<file path="src/rtl/mem_arb_pkg.sv">
// Shared types and helpers for the memory port arbiter.
// Optional timeout logic elsewhere is enabled with MEM_ARB_TIMEOUT_EN.
package mem_arb_pkg;

    typedef enum logic [1:0] {IDLE, IBUSY, DBUSY, RESP} arb_state_t;
    typedef enum logic {GNT_IMEM, GNT_DMEM} grant_t;
    typedef enum logic [1:0] {SZ_BYTE, SZ_HALF, SZ_WORD} size_t;

    // Word wins over half wins over byte; no size bit set means word.
    function automatic size_t size_decode(input logic is_byte, input logic is_hwrd,
                                          input logic is_wrd);
        if (is_wrd) return SZ_WORD;
        if (is_hwrd) return SZ_HALF;
        if (is_byte) return SZ_BYTE;
        return SZ_WORD;
    endfunction

endpackage

</file>
<file path="src/rtl/mem_lane_align.sv">
// Combinational byte-lane steering for writes, lane extraction and extension for reads,
// and misalignment detection for the data port.
module mem_lane_align
    import mem_arb_pkg::*;
(
    input  logic [1:0]  i_wsize,
    input  logic [1:0]  i_waddr_lo,
    input  logic [31:0] i_wdata,
    output logic [31:0] o_wdata,
    output logic [3:0]  o_wstrb,
    output logic        o_misalign,
    input  logic [1:0]  i_rsize,
    input  logic [1:0]  i_raddr_lo,
    input  logic        i_rdu,
    input  logic [31:0] i_rdata,
    output logic [31:0] o_rdata
);

    logic [7:0]  w_rbyte;
    logic [15:0] w_rhalf;

    always_comb begin
        o_wdata    = i_wdata;
        o_wstrb    = 4'b1111;
        o_misalign = 1'b0;
        case (i_wsize)
            SZ_BYTE: begin
                o_wdata = {4{i_wdata[7:0]}};
                o_wstrb = 4'b0001 << i_waddr_lo;
            end
            SZ_HALF: begin
                o_wdata    = {2{i_wdata[15:0]}};
                o_wstrb    = i_waddr_lo[1] ? 4'b1100 : 4'b0011;
                o_misalign = i_waddr_lo[0];
            end
            default: o_misalign = |i_waddr_lo;
        endcase
    end

    always_comb begin
        w_rbyte = i_rdata[7:0];
        case (i_raddr_lo)
            2'd1:    w_rbyte = i_rdata[15:8];
            2'd2:    w_rbyte = i_rdata[23:16];
            2'd3:    w_rbyte = i_rdata[31:24];
            default: w_rbyte = i_rdata[7:0];
        endcase
        w_rhalf = i_raddr_lo[1] ? i_rdata[31:16] : i_rdata[15:0];
        case (i_rsize)
            SZ_BYTE: o_rdata = {{24{~i_rdu & w_rbyte[7]}}, w_rbyte};
            SZ_HALF: o_rdata = {{16{~i_rdu & w_rhalf[15]}}, w_rhalf};
            default: o_rdata = i_rdata;
        endcase
    end

endmodule

</file>
<file path="src/rtl/mem_port_arbiter.sv">
// Round-robin arbiter sharing one multi-cycle memory port between fetch and data ports.
// Define MEM_ARB_TIMEOUT_EN to abort transactions lacking mem_ack after TIMEOUT_CYCLES.
module mem_port_arbiter
    import mem_arb_pkg::*;
#(
    parameter int unsigned TIMEOUT_CYCLES = 256
) (
    input  logic        i_clk,
    input  logic        i_rst_n,
    input  logic [31:0] i_imem_addr,
    input  logic        i_imem_read,
    output logic        o_imem_drdy,
    output logic [31:0] o_imem_rdata,
    output logic        o_imem_err,
    input  logic [31:0] i_dmem_addr,
    input  logic [31:0] i_dmem_wdata,
    input  logic        i_dmem_write,
    input  logic        i_dmem_read,
    input  logic        i_dmem_rdu,
    input  logic        i_dmem_byte,
    input  logic        i_dmem_hwrd,
    input  logic        i_dmem_wrd,
    output logic        o_dmem_drdy,
    output logic [31:0] o_dmem_rdata,
    output logic        o_dmem_err,
    output logic        o_mem_req,
    output logic        o_mem_we,
    output logic [31:0] o_mem_addr,
    output logic [31:0] o_mem_wdata,
    output logic [3:0]  o_mem_wstrb,
    input  logic        i_mem_ack,
    input  logic [31:0] i_mem_rdata
);

    arb_state_t  r_state;
    grant_t      r_last;
    size_t       r_size;
    logic [1:0]  r_addr_lo;
    logic        r_rdu;
    logic        r_misalign;
    logic        r_mem_req;
    logic        r_mem_we;
    logic [31:0] r_mem_addr;
    logic [31:0] r_mem_wdata;
    logic [3:0]  r_mem_wstrb;
    logic        r_imem_drdy;
    logic [31:0] r_imem_rdata;
    logic        r_dmem_drdy;
    logic [31:0] r_dmem_rdata;
    logic        r_dmem_err;

    logic        w_dmem_pend;
    logic        w_pick_d;
    logic        w_ok;
    logic        w_timeout;
    size_t       w_d_size;
    logic [31:0] w_al_wdata;
    logic [3:0]  w_al_wstrb;
    logic        w_al_misalign;
    logic [31:0] w_al_rdata;
    logic [1:0]  w_unused_ilo;

    assign w_dmem_pend  = i_dmem_read | i_dmem_write;
    // Under contention the side that did not win last time goes first.
    assign w_pick_d     = w_dmem_pend & (~i_imem_read | (r_last == GNT_IMEM));
    assign w_d_size     = size_decode(i_dmem_byte, i_dmem_hwrd, i_dmem_wrd);
    assign w_ok         = i_mem_ack & ~r_misalign;
    assign w_unused_ilo = i_imem_addr[1:0];

`ifdef MEM_ARB_TIMEOUT_EN
    localparam int unsigned CntW = $clog2(TIMEOUT_CYCLES + 1);
    logic [CntW-1:0] r_busy_cnt;
    logic            r_imem_err;

    assign w_timeout  = (r_busy_cnt == CntW'(TIMEOUT_CYCLES - 1));
    assign o_imem_err = r_imem_err;
`else
    logic w_unused_timeout;

    assign w_timeout        = 1'b0;
    assign w_unused_timeout = (TIMEOUT_CYCLES != 0);
    assign o_imem_err       = 1'b0;
`endif

    mem_lane_align u_align (
        .i_wsize    (w_d_size),
        .i_waddr_lo (i_dmem_addr[1:0]),
        .i_wdata    (i_dmem_wdata),
        .o_wdata    (w_al_wdata),
        .o_wstrb    (w_al_wstrb),
        .o_misalign (w_al_misalign),
        .i_rsize    (r_size),
        .i_raddr_lo (r_addr_lo),
        .i_rdu      (r_rdu),
        .i_rdata    (i_mem_rdata),
        .o_rdata    (w_al_rdata)
    );

    always_ff @(posedge i_clk or negedge i_rst_n) begin
        if (!i_rst_n) begin
            r_state      <= IDLE;
            r_last       <= GNT_IMEM;
            r_size       <= SZ_BYTE;
            r_addr_lo    <= 2'b00;
            r_rdu        <= 1'b0;
            r_misalign   <= 1'b0;
            r_mem_req    <= 1'b0;
            r_mem_we     <= 1'b0;
            r_mem_addr   <= '0;
            r_mem_wdata  <= '0;
            r_mem_wstrb  <= '0;
            r_imem_drdy  <= 1'b0;
            r_imem_rdata <= '0;
            r_dmem_drdy  <= 1'b0;
            r_dmem_rdata <= '0;
            r_dmem_err   <= 1'b0;
`ifdef MEM_ARB_TIMEOUT_EN
            r_busy_cnt   <= '0;
            r_imem_err   <= 1'b0;
`endif
        end else begin
            r_imem_drdy <= 1'b0;
            r_dmem_drdy <= 1'b0;
            case (r_state)
                IDLE: begin
                    if (w_pick_d) begin
                        r_state     <= DBUSY;
                        r_last      <= GNT_DMEM;
                        r_size      <= w_d_size;
                        r_addr_lo   <= i_dmem_addr[1:0];
                        r_rdu       <= i_dmem_rdu;
                        r_misalign  <= w_al_misalign;
                        r_mem_req   <= ~w_al_misalign;
                        r_mem_we    <= i_dmem_write;
                        r_mem_addr  <= {i_dmem_addr[31:2], 2'b00};
                        r_mem_wdata <= w_al_wdata;
                        r_mem_wstrb <= i_dmem_write ? w_al_wstrb : 4'b0000;
                    end else if (i_imem_read) begin
                        r_state     <= IBUSY;
                        r_last      <= GNT_IMEM;
                        r_size      <= SZ_WORD;
                        r_addr_lo   <= 2'b00;
                        r_misalign  <= 1'b0;
                        r_mem_req   <= 1'b1;
                        r_mem_we    <= 1'b0;
                        r_mem_addr  <= {i_imem_addr[31:2], 2'b00};
                        r_mem_wdata <= '0;
                        r_mem_wstrb <= 4'b0000;
                    end
`ifdef MEM_ARB_TIMEOUT_EN
                    r_busy_cnt <= '0;
`endif
                end
                IBUSY, DBUSY: begin
                    // A misaligned access completes as if acked, with an error.
                    if (r_misalign || i_mem_ack || w_timeout) begin
                        r_state   <= RESP;
                        r_mem_req <= 1'b0;
                        if (r_state == IBUSY) begin
                            r_imem_drdy  <= 1'b1;
                            r_imem_rdata <= w_ok ? i_mem_rdata : '0;
`ifdef MEM_ARB_TIMEOUT_EN
                            r_imem_err   <= ~w_ok;
`endif
                        end else begin
                            r_dmem_drdy  <= 1'b1;
                            r_dmem_rdata <= (w_ok && !r_mem_we) ? w_al_rdata : '0;
                            r_dmem_err   <= ~w_ok;
                        end
                    end
`ifdef MEM_ARB_TIMEOUT_EN
                    r_busy_cnt <= r_busy_cnt + CntW'(1);
`endif
                end
                default: r_state <= IDLE;
            endcase
        end
    end

    assign o_imem_drdy  = r_imem_drdy;
    assign o_imem_rdata = r_imem_rdata;
    assign o_dmem_drdy  = r_dmem_drdy;
    assign o_dmem_rdata = r_dmem_rdata;
    assign o_dmem_err   = r_dmem_err;
    assign o_mem_req    = r_mem_req;
    assign o_mem_we     = r_mem_we;
    assign o_mem_addr   = r_mem_addr;
    assign o_mem_wdata  = r_mem_wdata;
    assign o_mem_wstrb  = r_mem_wstrb;

endmodule

</file>
<file path="config.mk">
export PLATFORM = asap7
export DESIGN_NAME = mem_port_arbiter
export DESIGN_NICKNAME = d
export VERILOG_FILES = /design/src/rtl/mem_arb_pkg.sv /design/src/rtl/mem_lane_align.sv /design/src/rtl/mem_port_arbiter.sv
export SDC_FILE = /design/constraint.sdc
export NUM_CORES = 1
export LEC_CHECK = 0
export CORE_MARGIN = 1
export CORE_UTILIZATION = 53
export CORNER = BC
export CTS_CLUSTER_DIAMETER = 8
export DETAILED_ROUTE_END_ITERATION = 12
export DONT_BUFFER_PORTS = 1
export GPL_TIMING_DRIVEN = 0
export PLACE_DENSITY_LB_ADDON = 0.15
export SYNTH_ARGS = -nofsm -noshare
export SYNTH_HDL_FRONTEND = slang
export SYNTH_SLANG_ARGS = --single-unit
</file>
<file path="constraint.sdc">
# times in ps, capacitances in fF
create_clock -name i_clk -period 170 [get_ports i_clk]
set_clock_uncertainty 5 [all_clocks]
set_input_delay 25.5 -clock i_clk [delete_from_list [all_inputs] [get_ports i_clk]]
set_output_delay 25.5 -clock i_clk [all_outputs]
set_load 1 [all_outputs]
</file>
==> metrics, run 1 <==
Synth area leader=DFFASRHQNx1; Hold Path Class=in2reg; Std-Cell Rows=52; most frequent cells in the layout=BUFx2 (378), INVx1 (152), DFFASRHQNx1 (144), TIEHIx1 (144), AND2x2 (90); synthesized cell area=107 um^2; remaining antenna violation count=0; Crit Path Max Fanout=10; via count=9937; fin crit period=195 ps; Post-synth top flop=DFFASRHQNx1; CTS H-tree depth=4; max-slew violation count=0; Antenna Cells=0; PwrDens=43400 nW/um^2; Rel. slew slack=50.4%; Least-Margin Pin Slew=159 ps; post-DR wirelength/cell=2.42 um; layout cell share with drive strength beyond 1=51.7%; Setup Viol. Count Final=107; Total GRT Usage=13.4%; P&R area growth vs syn=43.4%; final worst-path cycle share=115%; IO Port Bufs=0; 1st-pass router iterations=4; syn avg cell area=0.145 um^2; sequential share of power=32.9%; area of the die=263 um^2; sequential share of the synthesized area=51.0%; CTS tree=built; internal cell power=0.00430 W; # clock sinks=144; largest net degree at the start of global routing=103; clock power share=19.4%; CTS Buf Count=17; Die Wd=16.2 um; Pwr Total=0.00666 W; Post-Route WL=3390 um; Core Area=199 um^2; CTS Root Cell=BUFx4; length of routed wiring on M2=910 um; total grt overflow=0; Netlist cell types=31; total negative slack=-1411 ps; async set-or-reset flop fraction in the synthesized netlist=100%; Starting Density=53.9%; DR WL M4=573 um; Setup crit start kind=register; switching part of the total=35.4%; Psw=0.00236 W; LEAKAGE=76.6 nW; Required @ worst endpoint=222 ps; synth warn=1; Final WS setup=-24.9 ps; failing checks=negative setup slack; VDD IR max=11.9 mV; Via density=7.10; post-detail-place hpwl=2040 um; WP data arrival=247 ps; Util after Layout=77.3%; GPL Wtd Cong=0.623; area share of the largest cell type after synthesis=51.0%; Iter 0 DRT Violations=281; top post-synthesis cells by area=DFFASRHQNx1 (51%), AND2x2 (7.4%), AO22x1 (7.4%); Logic pwr share=47.7%; Cells after Synth=738; number of global-route vias before repair=8414; Clock Tree Buf Depth=2; fillers=869; RSZ-0062 raised after global routing=true; commonest non-fill, non-tap cell in the layout=BUFx2; final net count=1421; FMAX=5130 MHz; Worst-path clk slew=12 ps; max cap viols=0; first-pass GRT wire length=4440 um; Fin. Hold Viols=0; Seq cells post-synth=144; outcome=finished, violations left; Crit Path Class=reg2reg; final routed DRC violation total=0; IO Pins=276; CP Capture Type=register; Die H=16.2 um; routed wl M3=1700 um; Clk Latency, worst-skew pair=63 ps
## Yosys cell counts, types with 10 or more instances
master,n
AO221x1,16
AO21x1,52
OA22x2,16
DFFASRHQNx1,144
AO221x2,15
OAI21x1,12
OA21x2,37
AO32x1,10
AO22x1,60
BUFx2,46
OA211x2,10
INVx1,154
AND2x2,91
OR3x1,33
## per-stage QoR
stage               hold slack (ps)  instances  setup WS (ps)  cell area [um^2]
floorplan                      3.60        883          -21.0               114
global placement               11.4        987          -30.2               117
detailed placement             11.4        987          -31.9               117
CTS                           -26.6       1241          -22.6               140
global route                 -0.196       1400          -27.6               154
finish                         1.27       1400          -24.9               154
## routing by layer
layer	vias to the layer above	track usage (%)	share of wire, %
M3	1129	27.8	50
M7	-	0	0
M2	5146	27.2	27
M1	3435	-	-
M5	0	4.50	5.9
M6	0	0	0
M4	227	6.32	17
## worst paths after layout
| check | slack, ps | end | start | cells after the start |
|---|---|---|---|---|
| worst min register to register | 34 | o_dmem_rdata[6]$_DFFE_PN0P_ | o_dmem_rdata[6]$_DFFE_PN0P_ | 1 |
| worst min-delay path | 1 | r_size[0]$_DFFE_PN0P_ | i_dmem_hwrd | 3 |
| min in group asynchronous | 7 | o_imem_rdata[8]$_DFFE_PN0P_ | i_rst_n | 4 |
| worst max register to register | -25 | o_dmem_rdata[23]$_DFFE_PN0P_ | r_addr_lo[1]$_DFFE_PN0P_ | 7 |
| worst max-delay path | -25 | o_dmem_rdata[23]$_DFFE_PN0P_ | r_addr_lo[1]$_DFFE_PN0P_ | 7 |
| max in group asynchronous | 60 | o_mem_wdata[25]$_DFFE_PN0P_ | i_rst_n | 5 |
## power by group through the flow
stage | clock [W] | combinational (W) | sequential [W]
after floorplan | 0 | 0.00206 | 0.00219
after global placement | 0 | 0.00233 | 0.00221
after detailed placement | 0 | 0.00237 | 0.00221
after CTS | 0.00129 | 0.00276 | 0.00219
after global routing | 0.00132 | 0.00328 | 0.00221
final | 0.00129 | 0.00318 | 0.00219
## worst max-delay path: stages, from the launching register on
cell and delay (ps):
DFFASRHQNx1 48, BUFx6f 17, AND2x4 13, AO21x2 19, AND2x2 15, OA211x2 26, BUFx6f 18, AO221x2 26
## sequential cells by signal (all words and copies together), names as in the netlist
signal,count
o_dmem_rdata,32
o_imem_rdata,32
o_mem_wdata,32
o_mem_addr,30
o_mem_wstrb,4
r_addr_lo,2
r_size,2
r_state,2
o_dmem_drdy,1
o_dmem_err,1
o_imem_drdy,1
o_mem_req,1
o_mem_we,1
r_last,1
r_misalign,1
r_rdu,1
## final cells by class
class | count | area, um^2 | share of cell area, %
tie | 147 | 6.43 | 4.19
sequential | 144 | 54.6 | 35.6
clock buffer | 20 | 4.01 | 2.61
timing repair buffer | 381 | 29.1 | 18.9
tap | 104 | 3.03 | 1.98
clock inverter | 12 | 1.39 | 0.902
multi-input combinational | 389 | 42.5 | 27.7
inverter | 155 | 6.84 | 4.45
buffer | 48 | 5.66 | 3.68
## kinds of logic after synthesis
family | synth area share [%]
buffers and inverters | 9.75
AOI/OAI and AO/OA | 27.0
and+or+nand+nor | 12.2
other | 0.0817
DFF | 51.0
## what timing repair did
action / 4_1_cts / 5_1_grt
hold endpoints to repair: 287 / 82
setup buffers: 11 / 4
pin swaps: 20 / 18
hold buffers: 208 / 146
endpoints found under the setup margin: 122 / 122
cloned: 3 / 9
Note: power is estimated with default switching activity, not from simulation.
==> run 2, diff against run 1 <==
==> constraint.sdc (replaced) <==
# times in ps, capacitances in fF
create_clock -name i_clk -period 170 [get_ports i_clk]
set_clock_uncertainty 5 [all_clocks]
set_input_delay 17 -clock i_clk [delete_from_list [all_inputs] [get_ports i_clk]]
set_output_delay 17 -clock i_clk [all_outputs]
set_load 1 [all_outputs]
==> metrics, run 2 (synthesized netlist as in run 1, its figures left out) <==
crit path to=o_dmem_rdata[23]$_DFFE_PN0P_; largest net degree at the start of global routing=126 (+22%); Iter 0 DRT Violations=332 (+18%); LEAKAGE=79.7 nW (+4.1%); WP data arrival=246 ps (about the same); Psw=0.00238 W (+1.1%); top layer in use=M7; Starting Density=53.9% (unchanged); Min-Delay Startpoint=i_mem_rdata[8]; Crit Path Max Fanout=10 (unchanged); IO Port Bufs=0 (unchanged); Required @ worst endpoint=221 ps (about the same); design area=159 um^2 (+3.3%); fin crit period=195 ps (+0.0503 ps); post-DR wirelength/cell=2.43 um (+0.52%); post-detail-place hpwl=2040 um (unchanged); 1st-pass router iterations=5 (+1); Least-Margin Pin Slew=378 ps (+219 ps); Post-Route WL=3570 um (+5.4%); CTS Buf Count=17 (unchanged); max incr delay on CP=48 ps (about the same); sequential share of power=32.7% (-0.2 points); Crit path top cell by count=BUFx6f; Final WS setup=-24.9 ps (-0.0503 ps); routed wl M3=1800 um (+5.8%); max cap viols=0 (unchanged); number of global-route vias before repair=8410 (-0.048%); most frequent cells in the layout=BUFx2 (445), INVx1 (152), DFFASRHQNx1 (144), TIEHIx1 (144), AND2x2 (90); Total GRT Usage=13.2% (-0.14 points); remaining antenna violation count=0 (unchanged); Worst-path clk slew=12 ps (about the same); Placement Cell Area=117 um^2 (unchanged); Die H=16.2 um (unchanged); length of routed wiring on M2=927 um (+1.9%); PwrDens=42300 nW/um^2 (-2.3%); FMAX=5130 MHz (about the same); total negative slack=-1495 ps (-84.2 ps); commonest non-fill, non-tap cell in the layout=BUFx2; RSZ-0062 raised after global routing=true; slowest CP cell=DFFASRHQNx1; Core Area=199 um^2 (unchanged); GPL Wtd Cong=0.623 (unchanged); IO Pins=276 (unchanged); outcome=finished, violations left; DR WL M4=595 um (+3.8%); final net count=1489 (+4.8%); first-pass GRT wire length=4410 um (-0.83%); Hold Path Class=in2reg; Setup crit start kind=register; critical path depth=7 (unchanged); max-slew violation count=65 (+65); Logic pwr share=48.1% (+0.4 points); layout cell share with drive strength beyond 1=54.0% (+2.3 points); Rel. slew slack=-18.0% (-68 points); Via density=7.17 (+1.1%); CP Capture Type=register; Setup Viol. Count Final=107 (unchanged); Reg2Reg Launch Point=r_addr_lo[1]$_DFFE_PN0P_; Crit Path Class=reg2reg; Antenna Cells=0 (unchanged); failing checks=max-slew violations, negative setup slack; Die Wd=16.2 um (unchanged); Clock Tree Buf Depth=2 (unchanged); total grt overflow=0 (unchanged); R2R Path End=o_dmem_rdata[23]$_DFFE_PN0P_; worst setup path start=r_addr_lo[1]$_DFFE_PN0P_; P&R area growth vs syn=48.2%; CTS tree=built; worst reg2reg path depth=7 (unchanged); CTS H-tree depth=4 (unchanged); Fin. Hold Viols=0 (unchanged); Critical path buffers and inverters=2 (unchanged); final routed DRC violation total=0 (unchanged); R2R Setup Slk=-25 ps (about the same); Std-Cell Rows=52 (unchanged); crit-path cells=BUFx6f -> AND2x4 -> AO21x2 -> AND2x2 -> OA211x2 -> BUFx6f -> AO221x2; area of the die=263 um^2 (unchanged); final worst-path cycle share=115% (about the same); internal cell power=0.00433 W (+0.74%); via count=10500 (+6.0%); cell family with most CP delay=compound AO/OA/AOI/OAI gates; Clk Latency, worst-skew pair=61 ps (about the same); # clock sinks=144 (unchanged); switching part of the total=35.5% (+0.092 points); hold_ws=2.16 ps (+0.882 ps); clock power share=19.2% (-0.2 points); VDD IR max=11.9 mV (about the same); CTS Root Cell=BUFx4
==> run 2: changes by cell type in the layout (fill, tap and decap cells not counted), sizes merged <==
| cell | change |
|---|---|
| BUF | +68 |
==> run 2: worst register-to-register path, stage delays in order (launching register included) <==
cell         delay, ps
DFFASRHQNx1         48
BUFx6f              18
AND2x4              13
AO21x2              20
AND2x2              15
OA211x2             27
BUFx6f              19
AO221x2             27
==> run 2: timing repair <==
action                     4_1_cts  5_1_grt
setup endpoints to repair      122      121
gates cloned                     3       10
setup buffers                   11        4
pin swaps                       20       19
hold endpoints to repair       288      119
hold buffers                   207      214
==> run 2: power by group through the flow <==
stage | Sequential [W] | Clock (W) | Combinational, W
after floorplan | 0.00219 | 0 | 0.00206
after detailed placement | 0.00221 | 0 | 0.00237
final | 0.00220 | 0.00129 | 0.00323
after global routing | 0.00222 | 0.00132 | 0.00333
after global placement | 0.00221 | 0 | 0.00233
after CTS | 0.00219 | 0.00129 | 0.00276
==> run 2: worst min path at each step <==
| stage | endpoint | depth (start not counted) |
|---|---|---|
| finish | o_imem_rdata[8]$_DFFE_PN0P_ | 5 |
| global route | o_imem_rdata[20]$_DFFE_PN0P_ | 5 |
| CTS | r_rdu$_DFFE_PN0P_ | 2 |
| detailed placement | o_mem_wdata[25]$_DFFE_PN0P_ | 0 |
| global placement | o_imem_rdata[2]$_DFFE_PN0P_ | 0 |
| floorplan | o_dmem_drdy$_DFF_PN0_ | 0 |
==> run 2: layout make-up <==
class	instances	area (um^2)
Tap cell	104	3.03
Tie cell	147	6.43
Clock inverter	12	1.39
Buffer	48	5.66
Clock buffer	20	4.01
Fill cell	813	40.1
Multi-Input combinational cell	389	42.5
Timing Repair Buffer	449	34.1
Inverter	155	6.84
Sequential cell	144	54.6
==> run 2: per-layer routing <==
| layer | vias to the layer above | global-route usage (%) |
|---|---|---|
| M7 | - | 0.173 |
| M1 | 3571 | - |
| M4 | 246 | 5.95 |
| M5 | 4 | 4.25 |
| M2 | 5403 | 26.7 |
| M6 | 4 | 0 |
| M3 | 1302 | 27.9 |
==> run 2: stage by stage <==
step | util (%) | cells | setup slack (ps) | total power (W)
4_1_cts | 70.5 | 1240 | -22.6 | 0.00624
6_report | 79.8 | 1468 | -24.9 | 0.00672
2_1_floorplan | - | 883 | -21.0 | 0.00425
5_1_grt | 79.8 | 1468 | -27.6 | 0.00687
3_5_place_dp | 58.7 | 987 | -31.9 | 0.00458
3_3_place_gp | 58.7 | 987 | -30.2 | 0.00454
==> run 3, diff against run 2 <==
--- a/config.mk
+++ b/config.mk
@@ -5,7 +5,6 @@
 export SDC_FILE = /design/constraint.sdc
 export NUM_CORES = 1
 export LEC_CHECK = 0
-export CORE_MARGIN = 1
 export CORE_UTILIZATION = 53
 export CORNER = BC
 export CTS_CLUSTER_DIAMETER = 8
@@ -13,6 +12,7 @@
 export DONT_BUFFER_PORTS = 1
 export GPL_TIMING_DRIVEN = 0
 export PLACE_DENSITY_LB_ADDON = 0.15
+export SETUP_SLACK_MARGIN = 10.0
 export SYNTH_ARGS = -nofsm -noshare
 export SYNTH_HDL_FRONTEND = slang
 export SYNTH_SLANG_ARGS = --single-unit
==> metrics, run 3 (synthesized netlist as in run 1, its figures left out) <==
Post-Route WL=3670 um (+2.8%); fillers=769 (-5.4%); Core Area=199 um^2 (unchanged); PwrDens=43000 nW/um^2 (+1.4%); CTS H-tree depth=4 (unchanged); Final WS setup=-27.6 ps (-2.65 ps); Starting Density=53.9% (unchanged); P&R area growth vs syn=51.6%; largest net degree at the start of global routing=145 (+15%); IO Port Bufs=0 (unchanged); remaining antenna violation count=0 (unchanged); final net count=1499 (+0.67%); RSZ-0062 raised after global routing=true; Clock Tree Buf Depth=2 (unchanged); failing checks=negative setup slack; GPL Wtd Cong=0.609 (-2.2%); Total GRT Usage=14.0% (+0.75 points); Least-Margin Pin Slew=145 ps (-233 ps); Required @ worst endpoint=222 ps (about the same); Setup crit start kind=register; VDD IR max=13.8 mV (+16%); routed wl M3=1900 um (+5.6%); Std-Cell Rows=52 (unchanged); Worst-path clk slew=13 ps (about the same); 1st-pass router iterations=4 (-1); Die H=16.2 um (unchanged); Iter 0 DRT Violations=313 (-5.7%); DR WL M4=612 um (+2.9%); fin crit period=198 ps (+2.65 ps); Clk Latency, worst-skew pair=63 ps (+2 ps); Antenna Cells=0 (unchanged); via count=10700 (+1.6%); first-pass GRT wire length=4640 um (+5.4%); CP Capture Type=register; Fin. Hold Viols=0 (unchanged); max cap viols=0 (unchanged); total negative slack=-1203 ps (+292 ps); IO Pins=276 (unchanged); post-DR wirelength/cell=2.49 um (+2.1%); final worst-path cycle share=116% (+1.6 points); final routed DRC violation total=0 (unchanged); FMAX=5060 MHz (-1.3%); layout cell share with drive strength beyond 1=56.8% (+2.8 points); CTS tree=built; commonest non-fill, non-tap cell in the layout=BUFx2; Hold Path Class=in2reg; WP data arrival=249 ps (+3 ps); max-slew violation count=0 (-100%); # clock sinks=144 (unchanged); CTS Buf Count=17 (unchanged); total grt overflow=0 (unchanged); Crit Path Class=reg2reg; hold_ws=2.01 ps (-0.151 ps); Via density=7.24 (+0.93%); most frequent cells in the layout=BUFx2 (440), INVx1 (151), DFFASRHQNx1 (144), TIEHIx1 (144), AND2x2 (88); Placement Cell Area=117 um^2 (+0.14%); Rel. slew slack=54.7% (+73 points); Die Wd=16.2 um (unchanged); Pwr Total=0.00697 W (+3.8%); design area=162 um^2 (+2.3%); LEAKAGE=83.8 nW (+5.1%); number of global-route vias before repair=8676 (+3.2%); length of routed wiring on M2=949 um (+2.4%); area of the die=263 um^2 (unchanged); pre-CTS WS=-32.1 ps (-0.194 ps); Setup Viol. Count Final=116 (+8.4%); Crit Path Max Fanout=10 (unchanged); CTS Root Cell=BUFx4; outcome=finished, violations left; post-detail-place hpwl=2070 um (+1.5%)
-- run 3: worst paths after layout --
| check | start | cells after the start | endpoint | slack (ps) |
|---|---|---|---|---|
| max | r_addr_lo[1]$_DFFE_PN0P_ | 7 | o_dmem_rdata[21]$_DFFE_PN0P_ | -28 |
| min | i_mem_rdata[11] | 5 | o_imem_rdata[11]$_DFFE_PN0P_ | 2 |
| max reg2reg | r_addr_lo[1]$_DFFE_PN0P_ | 7 | o_dmem_rdata[21]$_DFFE_PN0P_ | -28 |
| min reg2reg | o_dmem_rdata[3]$_DFFE_PN0P_ | 1 | o_dmem_rdata[3]$_DFFE_PN0P_ | 34 |
| max in group asynchronous | i_rst_n | 7 | o_imem_rdata[18]$_DFFE_PN0P_ | 54 |
| min in group asynchronous | i_rst_n | 6 | o_dmem_rdata[28]$_DFFE_PN0P_ | 10 |
-- run 3: repair_timing --
| action | in CTS | in global routing |
|---|---|---|
| hold buffers | 211 | 210 |
| setup buffers | 17 | 6 |
| hold endpoints to repair | 288 | 158 |
| cloned | 16 | 4 |
| endpoints found under the setup margin | 139 | 140 |
| pin swaps | 35 | 28 |
-- run 3: layout make-up --
cell class / instances / area (um^2) / share of cell area [%]
flip-flops and latches: 144 / 54.6 / 33.6
multi-input cells: 390 / 43.4 / 26.7
repair buffers: 459 / 35.9 / 22.1
inverters: 155 / 6.85 / 4.22
tie cells: 147 / 6.43 / 3.96
plain buffers: 47 / 5.79 / 3.57
clock buffers: 19 / 3.83 / 2.36
well taps: 104 / 3.03 / 1.87
clock inverters: 13 / 2.43 / 1.50
-- run 3: metal layers --
layer  vias to the layer above  GRT usage, %  part of all wire [%]
M1                        3593             -                     -
M2                        5545          28.7                    26
M3                        1330          29.8                    52
M4                         232          5.90                    17
M5                           0          4.03                   5.7
M6                           0             0                     0
M7                           -             0                     0
-- run 3: report_power, final --
| part | leakage (nW) | switching, W | internal, W |
|---|---|---|---|
| clock network | 4.77 | 0.000604 | 0.000696 |
| logic | 62.9 | 0.00166 | 0.00180 |
| registers | 16.1 | 0.000228 | 0.00198 |
-- run 3: worst max-delay path, stage by stage, from the launching register on --
cell and delay [ps]:
DFFASRHQNx1 49, BUFx6f 18, AND2x4 13, AO21x2 19, AND2x2 15, OA211x2 27
BUFx6f 18, AO221x2 26
-- run 3: per-stage QoR --
step	utilization, %	std cells
global placement	58.8	987
floorplan	-	883
finish	81.7	1478
detailed placement	58.8	987
CTS	73.2	1263
global route	81.7	1478
